<file path="config.mk">
export PLATFORM = ihp-sg13g2
export DESIGN_NAME = psg_spi_bridge
export DESIGN_NICKNAME = d
export VERILOG_FILES = /design/src/rtl/psg_spi_bridge.sv
export SDC_FILE = /design/constraint.sdc
export NUM_CORES = 1
export LEC_CHECK = 0
export ABC_AREA = 1
export BUFFER_PORTS_ARGS = -buffer_cell sg13g2_buf_2
export CAP_MARGIN = 5
export CORE_MARGIN = 25
export CORE_UTILIZATION = 45
export DETAILED_ROUTE_END_ITERATION = 7
export GPL_TIMING_DRIVEN = 0
export HOLD_SLACK_MARGIN = 0.15
export SLEW_MARGIN = 20
export SYNTH_ARGS = -nofsm -noshare
export SYNTH_HDL_FRONTEND = slang
export SYNTH_SLANG_ARGS = --single-unit
</file>
<file path="constraint.sdc">
create_clock -name clk -period 2.5 [get_ports clk]
set_input_delay 0.5 -clock clk [delete_from_list [all_inputs] [get_ports clk]]
set_output_delay 0.5 -clock clk [all_outputs]
set_load 0.05 [all_outputs]
</file>
<file path="src/rtl/psg_spi_bridge.sv">
// rtl/psg_spi_bridge.sv - SPI slave receiving PSG command bytes, buffered and paced onto a register-write strobe
module psg_spi_bridge #(
    parameter int FIFO_DEPTH = 4,
    parameter int WRITE_GAP  = 32
) (
    input  logic                        clk,
    input  logic                        reset,
    input  logic                        spi_sck,
    input  logic                        spi_cs_n,
    input  logic                        spi_mosi,
    output logic                        spi_miso,
    output logic [7:0]                  psg_data,
    output logic                        psg_we,
    output logic [$clog2(FIFO_DEPTH):0] fifo_level,
    output logic                        overflow
);

    localparam int AW = $clog2(FIFO_DEPTH);
    localparam int LW = AW + 1;
    localparam int GW = $clog2(WRITE_GAP + 1);
    localparam logic [LW-1:0] FULL_LEVEL = LW'(FIFO_DEPTH);
    localparam logic [GW-1:0] GAP_RELOAD = GW'(WRITE_GAP - 1);

    logic          sck_s1_q, sck_s1_d, sck_s2_q, sck_s2_d, sck_prev_q, sck_prev_d;
    logic          cs_s1_q, cs_s1_d, cs_s2_q, cs_s2_d;
    logic          mosi_s1_q, mosi_s1_d, mosi_s2_q, mosi_s2_d;
    logic          rise_q, rise_d, fall_q, fall_d;
    logic          mosi_bit_q, mosi_bit_d;
    logic [2:0]    bit_cnt_q, bit_cnt_d;
    logic [6:0]    shift_q, shift_d;
    logic [7:0]    tx_q, tx_d;
    logic [7:0]    fifo_q [FIFO_DEPTH];
    logic [7:0]    fifo_d [FIFO_DEPTH];
    logic [AW-1:0] wr_ptr_q, wr_ptr_d, rd_ptr_q, rd_ptr_d;
    logic [LW-1:0] level_q, level_d;
    logic [GW-1:0] gap_q, gap_d;
    logic [7:0]    psg_data_q, psg_data_d;
    logic          psg_we_q, psg_we_d;
    logic          overflow_q, overflow_d;

    logic          bit_act;
    logic          push;
    logic          push_ok;
    logic          pop;
    logic          full;
    logic [7:0]    rx_byte;
    logic [7:0]    status_byte;

    always_comb begin
        sck_s1_d   = spi_sck;
        sck_s2_d   = sck_s1_q;
        sck_prev_d = sck_s2_q;
        cs_s1_d    = spi_cs_n;
        cs_s2_d    = cs_s1_q;
        mosi_s1_d  = spi_mosi;
        mosi_s2_d  = mosi_s1_q;
        // Edges are registered once more so the data bit travels with its strobe.
        rise_d     = sck_s2_q & ~sck_prev_q;
        fall_d     = ~sck_s2_q & sck_prev_q;
        mosi_bit_d = rise_d ? mosi_s2_q : mosi_bit_q;
    end

    always_comb begin
        bit_act   = rise_q & ~cs_s2_q;
        rx_byte   = {shift_q, mosi_bit_q};
        push      = bit_act && (bit_cnt_q == 3'd7);
        full      = (level_q == FULL_LEVEL);
        pop       = (level_q != '0) && (gap_q == '0);
        push_ok   = push && (!full || pop);

        bit_cnt_d = bit_cnt_q;
        shift_d   = shift_q;
        if (cs_s2_q) begin
            bit_cnt_d = 3'd0;
            shift_d   = 7'd0;
        end else if (bit_act) begin
            bit_cnt_d = bit_cnt_q + 3'd1;
            shift_d   = rx_byte[6:0];
        end

        fifo_d   = fifo_q;
        wr_ptr_d = wr_ptr_q;
        rd_ptr_d = rd_ptr_q;
        if (push_ok) begin
            fifo_d[wr_ptr_q] = rx_byte;
            wr_ptr_d         = wr_ptr_q + AW'(1);
        end
        if (pop) begin
            rd_ptr_d = rd_ptr_q + AW'(1);
        end

        case ({push_ok, pop})
            2'b10:   level_d = level_q + LW'(1);
            2'b01:   level_d = level_q - LW'(1);
            default: level_d = level_q;
        endcase

        overflow_d = overflow_q | (push & full & ~pop);

        if (pop) begin
            gap_d = GAP_RELOAD;
        end else if (gap_q != '0) begin
            gap_d = gap_q - GW'(1);
        end else begin
            gap_d = gap_q;
        end

        psg_data_d = pop ? fifo_q[rd_ptr_q] : psg_data_q;
        psg_we_d   = pop;

        // Status is reloaded for as long as no bit of the current byte has been clocked.
        status_byte = {overflow_q, 3'b000, 4'(level_q)};
        tx_d        = tx_q;
        if (bit_cnt_q == 3'd0) begin
            tx_d = status_byte;
        end else if (fall_q && !cs_s2_q) begin
            tx_d = {tx_q[6:0], 1'b0};
        end
    end

    always_ff @(posedge clk) begin
        if (reset) begin
            sck_s1_q   <= 1'b0;
            sck_s2_q   <= 1'b0;
            sck_prev_q <= 1'b0;
            cs_s1_q    <= 1'b1;
            cs_s2_q    <= 1'b1;
            mosi_s1_q  <= 1'b0;
            mosi_s2_q  <= 1'b0;
            rise_q     <= 1'b0;
            fall_q     <= 1'b0;
            mosi_bit_q <= 1'b0;
            bit_cnt_q  <= 3'd0;
            shift_q    <= 7'd0;
            tx_q       <= 8'd0;
            for (int i = 0; i < FIFO_DEPTH; i++) begin
                fifo_q[i] <= 8'd0;
            end
            wr_ptr_q   <= '0;
            rd_ptr_q   <= '0;
            level_q    <= '0;
            gap_q      <= '0;
            psg_data_q <= 8'd0;
            psg_we_q   <= 1'b0;
            overflow_q <= 1'b0;
        end else begin
            sck_s1_q   <= sck_s1_d;
            sck_s2_q   <= sck_s2_d;
            sck_prev_q <= sck_prev_d;
            cs_s1_q    <= cs_s1_d;
            cs_s2_q    <= cs_s2_d;
            mosi_s1_q  <= mosi_s1_d;
            mosi_s2_q  <= mosi_s2_d;
            rise_q     <= rise_d;
            fall_q     <= fall_d;
            mosi_bit_q <= mosi_bit_d;
            bit_cnt_q  <= bit_cnt_d;
            shift_q    <= shift_d;
            tx_q       <= tx_d;
            fifo_q     <= fifo_d;
            wr_ptr_q   <= wr_ptr_d;
            rd_ptr_q   <= rd_ptr_d;
            level_q    <= level_d;
            gap_q      <= gap_d;
            psg_data_q <= psg_data_d;
            psg_we_q   <= psg_we_d;
            overflow_q <= overflow_d;
        end
    end

    assign spi_miso   = ~cs_s2_q & tx_q[7];
    assign psg_data   = psg_data_q;
    assign psg_we     = psg_we_q;
    assign fifo_level = level_q;
    assign overflow   = overflow_q;

endmodule

</file>
<file path="ihp-sg13g2_excerpts/config.mk">
# Some lines of ihp-sg13g2/config.mk
# The design's config.mk overrides what is set with ?=.
export DONT_USE_CELLS += \
sg13g2_lgcp_1 \
sg13g2_sighold \
sg13g2_slgcp_1 \
sg13g2_dfrbp_2
export CORE_MARGIN ?= 17.5
export PLACE_DENSITY ?= 0.65
export MIN_ROUTING_LAYER    ?= Metal2
export MAX_ROUTING_LAYER    ?= Metal5
</file>
<file path="ihp-sg13g2_excerpts/tech.lef">
# Some lines of ihp-sg13g2/lef/sg13g2_tech.lef
LAYER Metal1
  TYPE ROUTING ;
  DIRECTION HORIZONTAL ;
  PITCH 0.42 ;
  WIDTH 0.16 ;
END Metal1
LAYER Metal2
  TYPE ROUTING ;
  DIRECTION VERTICAL ;
  PITCH 0.48 ;
  WIDTH 0.20 ;
END Metal2
LAYER Metal3
  TYPE ROUTING ;
  DIRECTION HORIZONTAL ;
  PITCH 0.42 ;
  WIDTH 0.20 ;
END Metal3
LAYER Metal4
  TYPE ROUTING ;
  DIRECTION VERTICAL ;
  PITCH 0.48 ;
  WIDTH 0.20 ;
END Metal4
LAYER Metal5
  TYPE ROUTING ;
  DIRECTION HORIZONTAL ;
  PITCH 0.42 ;
  WIDTH 0.20 ;
END Metal5
# Some lines of ihp-sg13g2/lef/sg13g2_stdcell.lef
SITE CoreSite
  CLASS CORE ;
  SIZE 0.48 BY 3.78 ;
END CoreSite
</file>
<file path="ihp-sg13g2_excerpts/setRC.tcl">
# Some lines of ihp-sg13g2/setRC.tcl
# Resistance in kohm and capacitance in pF, per um of wire. Final timing uses extracted values instead.
set_layer_rc -layer Metal2 -resistance 2.53519E-03 -capacitance 1.69121E-04
set_layer_rc -layer Metal3 -resistance 1.54329E-03 -capacitance 1.82832E-04
set_layer_rc -layer Metal4 -resistance 6.31424E-04 -capacitance 1.66454E-04
set_layer_rc -layer Metal5 -resistance 6.84051E-04 -capacitance 8.57431E-05
set_wire_rc -signal -resistance 2.07259E-03 -capacitance 1.73072E-04
set_wire_rc -clock -resistance 2.48603E-03 -capacitance 1.44812E-04
</file>
<file path="ihp-sg13g2_excerpts/cells.lib">
/* Excerpt of the cell library that the flow read, with its values unchanged. Cells: for some kinds
   of gate, the type with the most instances after synthesis of run 1. Some cells of the worst setup
   path after synthesis of run 1 are included. Delay tables are given for some arcs of that path.
   Further tables are examples, with their first few index points only. Other cells, attributes and
   tables are omitted. */
/* ihp-sg13g2/lib/sg13g2_stdcell_typ_1p20V_25C.lib */
library (sg13g2_stdcell_typ_1p20V_25C) {
  delay_model : table_lookup;
  capacitive_load_unit (1,pf);
  leakage_power_unit : "1pW";
  time_unit : "1ns";
  voltage_unit : "1V";
  nom_temperature : 25;
  nom_voltage : 1.2;
  operating_conditions (sg13g2_stdcell_typ_1p20V_25C) {
    process : 1;
    temperature : 25;
    voltage : 1.2;
  }
  lu_table_template (TIMING_DELAY_7x7ds1) {
    variable_1 : input_net_transition;
    variable_2 : total_output_net_capacitance;
  }
  power_lut_template (passive_POWER_7x1ds1) {
    variable_1 : input_transition_time;
  }
  cell (sg13g2_a21oi_1) {
    area : 9.072;
    cell_leakage_power : 114.477;
    pin (Y) {
      direction : "output";
      function : "!((A1*A2)+B1)";
    }
    pin (A1) {
      direction : "input";
      capacitance : 0.00301392;
      rise_capacitance : 0.00298592;
      fall_capacitance : 0.00304192;
    }
    pin (A2) {
      direction : "input";
      capacitance : 0.00304949;
      rise_capacitance : 0.00309582;
      fall_capacitance : 0.00300316;
    }
    pin (B1) {
      direction : "input";
      capacitance : 0.00287829;
      rise_capacitance : 0.0029488;
      fall_capacitance : 0.00280779;
    }
  }
  cell (sg13g2_buf_1) {
    area : 7.2576;
    pin (X) {
      direction : "output";
      function : "A";
      timing () {
        related_pin : "A";
        timing_sense : positive_unate;
        timing_type : combinational;
        cell_rise (TIMING_DELAY_7x7ds1) {
          index_1 ("0.0186, 0.0966, 0.174, 0.3294, 0.6408, 1.263, 2.5074");
          index_2 ("0.001, 0.0234, 0.039, 0.0648, 0.108, 0.18, 0.3");
          values ( \
            "0.0497009, 0.115315, 0.158891, 0.230819, 0.350969, 0.551218, 0.884669", \
            "0.0829743, 0.149228, 0.192875, 0.26469, 0.385024, 0.585176, 0.91895", \
            "0.103788, 0.170779, 0.214343, 0.286279, 0.406452, 0.606907, 0.940268", \
            "0.132908, 0.202704, 0.246186, 0.317797, 0.437829, 0.63809, 0.971759", \
            "0.172056, 0.249008, 0.292117, 0.363637, 0.483223, 0.683356, 1.01661", \
            "0.224761, 0.315172, 0.358203, 0.429152, 0.5489, 0.747993, 1.08054", \
            "0.295565, 0.406667, 0.45348, 0.525325, 0.64542, 0.845755, 1.1786" \
          );
        }
      }
    }
    pin (A) {
      direction : "input";
      capacitance : 0.00226339;
      rise_capacitance : 0.00229273;
      fall_capacitance : 0.00223405;
    }
  }
  cell (sg13g2_dfrbpq_1) {
    area : 48.9888;
    cell_leakage_power : 510.516;
    pin (Q) {
      direction : "output";
      function : "IQ";
    }
    pin (CLK) {
      direction : "input";
      capacitance : 0.00276968;
      rise_capacitance : 0.00296935;
      fall_capacitance : 0.00253673;
      internal_power () {
        rise_power (passive_POWER_7x1ds1) {
          index_1 ("0.0186, 0.0966, 0.174");
          values ( \
            "0.0110468, 0.0106605, 0.0106869" \
          );
        }
      }
    }
    pin (D) {
      direction : "input";
      capacitance : 0.00141962;
      rise_capacitance : 0.00140953;
      fall_capacitance : 0.00142972;
    }
    pin (RESET_B) {
      direction : "input";
      capacitance : 0.00508666;
      rise_capacitance : 0.00509659;
      fall_capacitance : 0.00507838;
    }
    ff (IQ,IQN) {
      clear : "RESET_B'";
      clocked_on : "CLK";
      next_state : "D";
    }
  }
  cell (sg13g2_inv_1) {
    area : 5.4432;
    cell_leakage_power : 63.0032;
    pin (Y) {
      direction : "output";
      function : "!(A)";
    }
    pin (A) {
      direction : "input";
      capacitance : 0.00286745;
      rise_capacitance : 0.0029192;
      fall_capacitance : 0.00281571;
    }
  }
  cell (sg13g2_nand2_1) {
    area : 7.2576;
    cell_leakage_power : 81.2456;
    pin (Y) {
      direction : "output";
      function : "!(A*B)";
    }
    pin (A) {
      direction : "input";
      capacitance : 0.00288593;
      rise_capacitance : 0.00292764;
      fall_capacitance : 0.00284422;
    }
    pin (B) {
      direction : "input";
      capacitance : 0.00297812;
      rise_capacitance : 0.00309603;
      fall_capacitance : 0.0028602;
    }
  }
  cell (sg13g2_nor2_1) {
    area : 7.2576;
    cell_leakage_power : 82.9235;
    pin (Y) {
      direction : "output";
      function : "!(A+B)";
      timing () {
        related_pin : "A";
        timing_sense : negative_unate;
        timing_type : combinational;
        cell_fall (TIMING_DELAY_7x7ds1) {
          index_1 ("0.0186, 0.0966, 0.174, 0.3294, 0.6408, 1.263, 2.5074");
          index_2 ("0.001, 0.0234, 0.039, 0.0648, 0.108, 0.18, 0.3");
          values ( \
            "0.025147, 0.0766595, 0.111257, 0.168277, 0.263659, 0.422567, 0.687349", \
            "0.0514367, 0.123247, 0.160424, 0.218452, 0.313842, 0.472716, 0.7375", \
            "0.0665129, 0.158645, 0.202051, 0.265063, 0.362905, 0.521918, 0.786488", \
            "0.0866908, 0.21205, 0.267323, 0.343777, 0.45335, 0.618683, 0.883989", \
            "0.113926, 0.290583, 0.365769, 0.466, 0.602317, 0.793894, 1.07699", \
            "0.148626, 0.400171, 0.507214, 0.64446, 0.829718, 1.07396, 1.41199", \
            "0.191444, 0.541828, 0.697173, 0.897456, 1.15292, 1.49153, 1.93182" \
          );
        }
      }
    }
    pin (A) {
      direction : "input";
      capacitance : 0.00304068;
      rise_capacitance : 0.00301218;
      fall_capacitance : 0.00306918;
    }
    pin (B) {
      direction : "input";
      capacitance : 0.00291906;
      rise_capacitance : 0.00299277;
      fall_capacitance : 0.00284534;
    }
  }
}
</file>
Use of the excerpt's cells after synthesis of run 1
Cells by type
  dfrbpq_1: number 83, area 4066.1 um^2
  nor2_1: number 76, area 551.6 um^2
  nand2_1: number 52, area 377.4 um^2
  a21oi_1: number 39, area 353.8 um^2
  inv_1: number 35, area 190.5 um^2
  buf_1: number 11, area 79.8 um^2
  other types (14): number 123, area 1329.6 um^2
  total: number 419, area 6948.8 um^2

Slew, load and delay along the worst setup path after synthesis of run 1
Ideal clock, no wire load.
Launch
  path kind: input to register
  input arrival: 0.5000 ns
Arcs
  buf_1: pins A to X, edge in and out rise to rise, slew at the input 0.0000 ns, fanout 6, output load 0.0186 pF, cell delay 0.0930 ns, output arrival 0.5930 ns
  buf_1: pins A to X, edge in and out rise to rise, slew at the input 0.0841 ns, fanout 10, output load 0.0399 pF, cell delay 0.1900 ns, output arrival 0.7831 ns
  buf_1: pins A to X, edge in and out rise to rise, slew at the input 0.1704 ns, fanout 10, output load 0.0299 pF, cell delay 0.1879 ns, output arrival 0.9709 ns
  nor2_1: pins A to Y, edge in and out rise to fall, slew at the input 0.1306 ns, fanout 1, output load 0.0014 pF, cell delay 0.0596 ns, output arrival 1.0305 ns
End of the path
  arrival: 1.0305 ns
  data required time: 2.3763 ns
  path slack: 1.3457 ns

==> flow_summary.toml, run 1 <==
[clock_tree]
hold_buffers = 0
post-cts-setup-buffers = 0
clk_latency_ns = 0.33
clk_transition_reported_paths_ns = 0.03
htree_levels = 4
cts_tree = "built"
clock-sinks = 83
cts_buffers = 17
cts-resized-gates = 0
cts_root_buffer = "buf_4"
clk_path_buf_depth = 2

[place]
placement.io_buffers = 17
gp_congestion = 0.4645
dp_cells = 538
detailed_place_hpwl_um = 9244

[grt]
grt_overflow = 0
grt_max_degree = 17
antenna_found_initial = 0
grt_pass1_vias = 3067
track_usage_pct = 5.573
grt_pass1_wl_um = 19280

[synth]
synth_top_cell_area_share_pct = 58.51
synthTopCellsByArea = "dfrbpq_1, nor2_1, nand2_1"
synth.ff_latch_count = 83
syn_area_per_cell_um2 = 16.59
ys_types = 20
ys_warn_count = 1
yosysTopAreaCell = "dfrbpq_1"
seq_area_frac_synth_pct = 58.51
synth_area_um2 = 6949
netlist_instances = 419

[detailed_routing]
viasPerCell = 5.331
drt_iter0_markers = 123
drt_wl_total_um = 11910
antenna_left = 0
drc = 0
vias = 3028
routedWlPerCell_um = 20.96
first_pass_iters = 4

[worst_setup_path]
path_cells = "nand2_2, nor2_2, nand2_2, inv_4, nand2_2, nor2_2, nand2_2, buf_1, inv_4, buf_1, nor2_1, nor3_2"
slowest_stage = "dfrbpq_1"
crit_cells = 12
cpMostUsedCell = "nand2_2"
rrSetupSlack_ns = 0.84
cp-end-kind = "flip-flop"
worstPathArrival_ns = 1.86
reg2reg_depth = 12
worstSetupPathType = "reg2reg"
critPathMaxStageDelay_ns = 0.27
startpoint_type = "flip-flop"
path_delay_family = "simple AND/OR/NAND/NOR gates"
cp.required_ns = 2.70
crit_fanout = 8
cp_num_buf_inv = 4

[layout]
seqCellArea_um2 = 4066
final_cell_mix = "dfrbpq_1, tiehi, nor2_1"
fill_cells = 845
drive_above_1_share_pct = 12.68
multi_input_comb_area_um2 = 2540
antennaDiodeCount = 0
syn2layout_area_growth_pct = 19.53
stdcell_count = 568
finish.utilization_pct = 55.67
nets = 562

[pwr]
vdd_drop_max_mv = 3.866
power_density_nw_per_um2 = 340.5
p_leak_nw = 443.7

[floorplanning]
start_util_pct = 46.57
coreArea_um2 = 14920
die_height_um = 174.3
die_area_um2 = 30370
tap_cells = 0
ios = 19
chipWidth_um = 174.3
core.rowCount = 32

[sta]
tns_ns = 0
worst_pin_slew_ns = 0.2589
max_freq_mhz = 602.5
slew_headroom_pct = 89.67
finClkSkew_ns = 0.004030
final.min_clock_period_ns = 1.660
hold_viol = 0
slew_viol_final = 0
whs_ns = 0.2578
rsz0062_at_grt = "false"
timing.final.crit_share_pct = 66.39
drv_fanout = 1
setup_violations = 0

[hold_path]
min_path_type = "reg2reg"
hold_path_depth = 1

[flow_run]
drv_cap = 0

[status]
violations = "max-fanout violations"
outcome = "finished, violations left"
[cell families after synthesis]
| family | count (synthesis) | synth area share [%] |
|---|---|---|
| AOI/OAI and AO/OA | 86 | 11.77 |
| xor gates and xnor gates | 2 | 0.4178 |
| buffers and inverters | 52 | 4.831 |
| DFF | 83 | 58.51 |
| other | 1 | 0.1044 |
| and+or+nand+nor | 195 | 24.36 |
[stage by stage]
step                      area, um2  total power [mW]  setup WS [ns]
after floorplan                7544             1.969          1.346
after global placement         7699             1.993         0.9923
after detailed placement       7844             2.000         0.8205
after CTS                      8306             2.855         0.8060
after global routing           8306             2.929         0.6502
final                          8306             2.828         0.8404
[sequential cells by signal (all words and copies together), names as in the netlist, 2 cells and up]
| name | flops |
|---|---|
| bit_cnt_q | 3 |
| fifo_level | 3 |
| fifo_q | 32 |
| gap_q | 6 |
| psg_data | 8 |
| rd_ptr_q | 2 |
| shift_q | 7 |
| tx_q | 8 |
| wr_ptr_q | 2 |
[path summary, 6_finish.rpt]
kind,from,to
max,rise_q,fifo_q[4]
min,mosi_s1_q,mosi_s2_q
max reg2reg,rise_q,fifo_q[4]
min reg2reg,mosi_s1_q,mosi_s2_q
[worst reg2reg max path: cells and delay by family (launching register included)]
family | cells | stage delay [ns]
buf+inv | 4 | 0.43
flops | 1 | 0.27
simple gates | 8 | 0.84
[metal layers]
metal,vias to the layer above,routed length (um),global-route usage (%)
Metal4,3,450,0
Metal3,45,5029,8.539
Metal1,1653,-,-
Metal2,1327,6394,14.40
Metal5,-,32,0
[synth_stat cells]
| master | n |
|---|---|
| a22oi_1 | 9 |
| a221oi_1 | 4 |
| nand2b_1 | 3 |
| dfrbpq_1 | 83 |
| nor2_2 | 6 |
| nor3_1 | 18 |
| nor2b_1 | 8 |
| nand2_2 | 8 |
| tiehi | 1 |
| nand3_1 | 6 |
| o21ai_1 | 34 |
| nand2_1 | 52 |
| nor3_2 | 18 |
| inv_4 | 6 |
| inv_1 | 35 |
| buf_1 | 11 |
| xor2_1 | 1 |
| nor2_1 | 76 |
| xnor2_1 | 1 |
| a21oi_1 | 39 |
[report_power, final]
group	total, mW	internal (mW)	switching (mW)
logic	0.126	0.0393	0.0869
registers	1.85	1.84	0.0177
clock network	0.847	0.498	0.349
[area by class of cell]
class / count / area share, %
repair buffers: 37 / 3.604
inverters: 41 / 3.080
flip-flops and latches: 83 / 48.95
clock inverters: 13 / 0.8519
plain buffers: 11 / 0.9611
clock buffers: 17 / 4.718
multi-input cells: 283 / 30.58
tie cells: 83 / 7.252
(Power assumes the default switching activity.)
==> run 2, diff against run 1 <==
clock period = 1.69 ns   (was 2.5 ns; I/O delays follow)
==> flow_summary.toml, run 2 (synthesis gave the netlist of run 1 again) <==
[sta]
finClkSkew_ns = 0.006034
rsz0062_at_grt = "false"
drv_fanout = 1
hold_viol = 0
worst_pin_slew_ns = 0.2576
max_freq_mhz = 651.4
final.min_clock_period_ns = 1.535
slew_headroom_pct = 89.73
timing.final.crit_share_pct = 90.84
slew_viol_final = 0
setup_violations = 0
tns_ns = 0

[grt]
busiest_layer = "Metal2"
use_metal3_pct = 8.550
use_metal2_pct = 14.41
track_usage_pct = 5.580
grt_max_degree = 17
grtUsagemetal4_pct = 0
grt_overflow = 0
grt_pass1_vias = 3081
antenna_found_initial = 0
grt_pass1_wl_um = 19330

[layout]
syn2layout_area_growth_pct = 20.29
antennaDiodeCount = 0
largest_register_ffs = 32
final_cell_mix = "tiehi, dfrbpq_1, nor2_1"
final_common_cell = "tiehi"
drive_above_1_share_pct = 12.96
nets = 565
max_flop_register = "fifo_q"
finish.utilization_pct = 56.02

[floorplanning]
start_util_pct = 46.57
ios = 19
core.rowCount = 32
chipWidth_um = 174.3
coreArea_um2 = 14920
die_area_um2 = 30370
die_height_um = 174.3
tap_cells = 0

[worst_setup_path]
critPathMaxStageDelay_ns = 0.24
crit_fanout = 8
cpMostUsedCell = "nand2_2"
worstSetupPathType = "reg2reg"
cp.required_ns = 1.89
startpoint_type = "flip-flop"
slowest_stage = "dfrbpq_2"
path_cells = "nand2_2, nor2_2, nand2_2, inv_4, nand2_2, nor2_2, nand2_2, buf_1, inv_4, buf_2, nor2_1, nor3_2"
worstPathArrival_ns = 1.74
cp-end-kind = "flip-flop"

[flow_run]
drv_cap = 0

[detailed_routing]
drc = 0
routedWlPerCell_um = 20.93
first_pass_iters = 4
drt_wl_total_um = 11950
viasPerCell = 5.335
vias = 3046
antenna_left = 0
drt_iter0_markers = 151

[pwr]
vdd_drop_max_mv = 5.719
power_density_nw_per_um2 = 500.9
p_leak_nw = 441.9
finalPower_mw = 4.187

[clock_tree]
htree_levels = 4
clk_transition_reported_paths_ns = 0.03
cts_buffers = 17
cts_root_buffer = "buf_4"
cts_tree = "built"
post-cts-setup-buffers = 0
clock-sinks = 83
clk_path_buf_depth = 2
clk_latency_ns = 0.33

[hold_path]
min_path_type = "reg2reg"

[status]
outcome = "finished, violations left"
violations = "max-fanout violations"

[place]
placement.io_buffers = 17
detailed_place_hpwl_um = 9244
gp_congestion = 0.4645
-- run 2: changes by cell type in the layout (fill, tap and decap cells not counted) --
cell | previous run | this run
buf_1 | 31 | 30
buf_2 | 17 | 18
dfrbpq_1 | 83 | 82
dfrbpq_2 | 0 | 1
dlygate4sd3_1 | 0 | 3
-- run 2: report_power, final --
part	switching (mW)	internal [mW]
combinational	0.129	0.0618
clock	0.516	0.736
sequential	0.0264	2.72
-- run 2: stage by stage --
step / worst slack [ns] / hold slack [ns] / instance area [um2] / std cells
2_1_floorplan: 0.5392 / 0.2464 / 7544 / 501
3_3_place_gp: 0.1823 / 0.2479 / 7699 / 518
6_report: 0.1548 / 0.2578 / 8359 / 571
3_5_place_dp: 0.01055 / 0.2494 / 7844 / 538
5_1_grt: 0.008977 / 0.2686 / 8359 / 571
4_1_cts: 0.07235 / 0.2596 / 8357 / 571
-- run 2: area by class of cell --
type | count | area [um2]
Fill cell | 841 | 6563
Sequential cell | 83 | 4068
Multi-Input combinational cell | 283 | 2540
Tie cell | 83 | 602.4
Clock buffer | 17 | 391.9
Timing Repair Buffer | 40 | 350.2
Inverter | 41 | 255.8
Buffer | 11 | 79.83
Clock inverter | 13 | 70.76
-- run 2: worst paths after layout --
| path | from | endpoint | slack [ns] | cells after the start |
|---|---|---|---|---|
| setup reg to reg | rise_q | fifo_q[4] | 0.15 | 12 |
| setup / recovery | rise_q | fifo_q[4] | 0.15 | 12 |
| hold / removal | mosi_s1_q | mosi_s2_q | 0.26 | 1 |
| hold reg to reg | mosi_s1_q | mosi_s2_q | 0.26 | 1 |
-- run 2: what timing repair did --
item                                   4_1_cts  5_1_grt
hold buffers                                 3        0
endpoints found under the hold margin        3        0
setup endpoints to repair                    1        7
gates resized for setup                      1        1
-- run 2: metal layers --
layer	up-vias	wire length, um
Metal4	3	520
Metal2	1324	6315
Metal3	60	5082
Metal1	1659	-
Metal5	-	32
-- run 2: worst max-delay path: cells and delay by family (launching register included) --
| family | cells | cell delay [ns] |
|---|---|---|
| AND/OR/NAND/NOR | 8 | 0.78 |
| flip-flops | 1 | 0.24 |
| buffers and inverters | 4 | 0.38 |
==> run 3, diff against run 2 <==
CORE_UTILIZATION = 50   (was 45)
PLACE_DENSITY = 0.7   (was default)
==> flow_summary.toml, run 3 (synthesis gave the netlist of run 1 again) <==
[layout]
syn2layout_area_growth_pct = 20.31
antennaDiodeCount = 0
drive_above_1_share_pct = 13.13
largest_register_ffs = 32
max_flop_register = "fifo_q"
finish.utilization_pct = 62.95
final_common_cell = "tiehi"
fill_cells = 680
stdcell_count = 571
nets = 565
final_cell_mix = "tiehi, dfrbpq_1, nor2_1"
design_area_um2 = 8361

[sta]
rsz0062_at_grt = "false"
final.min_clock_period_ns = 1.498
timing.final.crit_share_pct = 88.61
finClkSkew_ns = 0.004400
worst_pin_slew_ns = 0.2472
whs_ns = 0.2535
max_freq_mhz = 667.7
slew_headroom_pct = 90.14
drv_fanout = 1
hold_viol = 0
tns_ns = 0
slew_viol_final = 0
fin_ws_ns = 0.1924
setup_violations = 0

[place]
dp_cells = 538
placement.io_buffers = 17
gp_congestion = 0.4770
dp_slack_ns = 0.04550
detailed_place_hpwl_um = 9369
place_area_um2 = 7844

[pwr]
switching_share_pct = 16.23
power_frac_comb_pct = 4.7
p_leak_nw = 346.6
vdd_drop_max_mv = 2.950
p_switching_mw = 0.6813
power_frac_seq_pct = 65.4
power_density_nw_per_um2 = 502.0
intPower_mw = 3.515
clkPwrFrac_pct = 30.0
finalPower_mw = 4.197

[worst_setup_path]
startpoint_type = "flip-flop"
slowest_stage = "dfrbpq_1"
cp-end-kind = "flip-flop"
rrSetupSlack_ns = 0.19
r2r-end = "fifo_q[5]"
reg2reg_depth = 13
cp.required_ns = 1.89
crit_cells = 13
endpoint = "fifo_q[5]"
cp_num_buf_inv = 5
cpMostUsedCell = "nand2_2"
startpoint = "cs_s2_q"
path_delay_family = "simple AND/OR/NAND/NOR gates"
reg2reg_from = "cs_s2_q"
critPathMaxStageDelay_ns = 0.23
path_cells = "inv_4, nand2_2, nor2_2, nand2_2, inv_4, nand2_2, nor2_2, nand2_2, buf_2, inv_4, buf_2, nor2_1, nor3_2"
worstPathArrival_ns = 1.69
worstSetupPathType = "reg2reg"
crit_fanout = 8

[status]
outcome = "finished, violations left"
violations = "max-fanout violations"

[detailed_routing]
drt_iter0_markers = 268
wl_metal2_um = 7045
drc = 0
routedWlPerCell_um = 21.27
drt_wl_total_um = 12140
viasPerCell = 5.236
wl_metal3_um = 4634
vias = 2990
first_pass_iters = 4
antenna_left = 0
wl_metal4_um = 460

[clock_tree]
clk_latency_ns = 0.33
htree_levels = 4
post-cts-setup-buffers = 0
cts_root_buffer = "buf_4"
clock-sinks = 83
cts_buffers = 17
clk_path_buf_depth = 2
cts_tree = "built"
clk_transition_reported_paths_ns = 0.03

[grt]
grtUsagemetal4_pct = 0
track_usage_pct = 6.058
grt_overflow = 0
use_metal3_pct = 8.476
grt_max_degree = 17
grt_pass1_wl_um = 19300
antenna_found_initial = 0
use_metal2_pct = 16.70
grt_pass1_vias = 3019
busiest_layer = "Metal2"

[floorplanning]
core.rowCount = 30
die_height_um = 167.9
coreArea_um2 = 13280
ios = 19
chipWidth_um = 167.9
die_area_um2 = 28190
tap_cells = 0
start_util_pct = 52.32

[flow_run]
drv_cap = 0

[hold_path]
min_path_type = "in2reg"
hold_path_depth = 2
-- run 3: cell count changes in the layout (fill, tap and decap cells not counted) --
| cell | delta |
|---|---|
| buf_2 | +1 |
| buf_1 | -1 |
-- run 3: power groups by stage --
| stage | Sequential (mW) | Combinational [mW] | Clock (mW) |
|---|---|---|---|
| global placement | 2.77 | 0.176 | 0 |
| floorplan | 2.77 | 0.147 | 0 |
| CTS | 2.74 | 0.190 | 1.29 |
| global route | 2.75 | 0.223 | 1.37 |
| finish | 2.74 | 0.196 | 1.26 |
| detailed placement | 2.77 | 0.188 | 0 |
-- run 3: worst min path at each step --
stage	slack (ns)	end	start
final	0.25	psg_we	reset
after CTS	0.15	cs_s1_q	spi_cs_n
after detailed placement	0.25	mosi_s2_q	mosi_s1_q
after global routing	0.25	psg_we	reset
after global placement	0.25	mosi_s2_q	mosi_s1_q
after floorplan	0.25	mosi_s2_q	mosi_s1_q
-- run 3: per-layer routing --
layer,part of all wire [%],up-vias
Metal5,0.033,-
Metal4,3.8,2
Metal3,38,65
Metal2,58,1268
Metal1,-,1655
-- run 3: timing repair --
item | in CTS | in global routing
hold endpoints to repair | 1 | 2
endpoints found under the setup margin | 0 | 7
resized for setup | 0 | 3
hold buffers | 1 | 2
-- run 3: cell type report --
type | count | area, um2 | share of cell area, %
flip-flops and latches | 83 | 4068 | 48.65
repair buffers | 40 | 352.0 | 4.210
inverters | 41 | 255.8 | 3.060
clock inverters | 13 | 70.76 | 0.8464
tie cells | 83 | 602.4 | 7.205
multi-input cells | 283 | 2540 | 30.38
plain buffers | 11 | 79.83 | 0.9549
clock buffers | 17 | 391.9 | 4.687
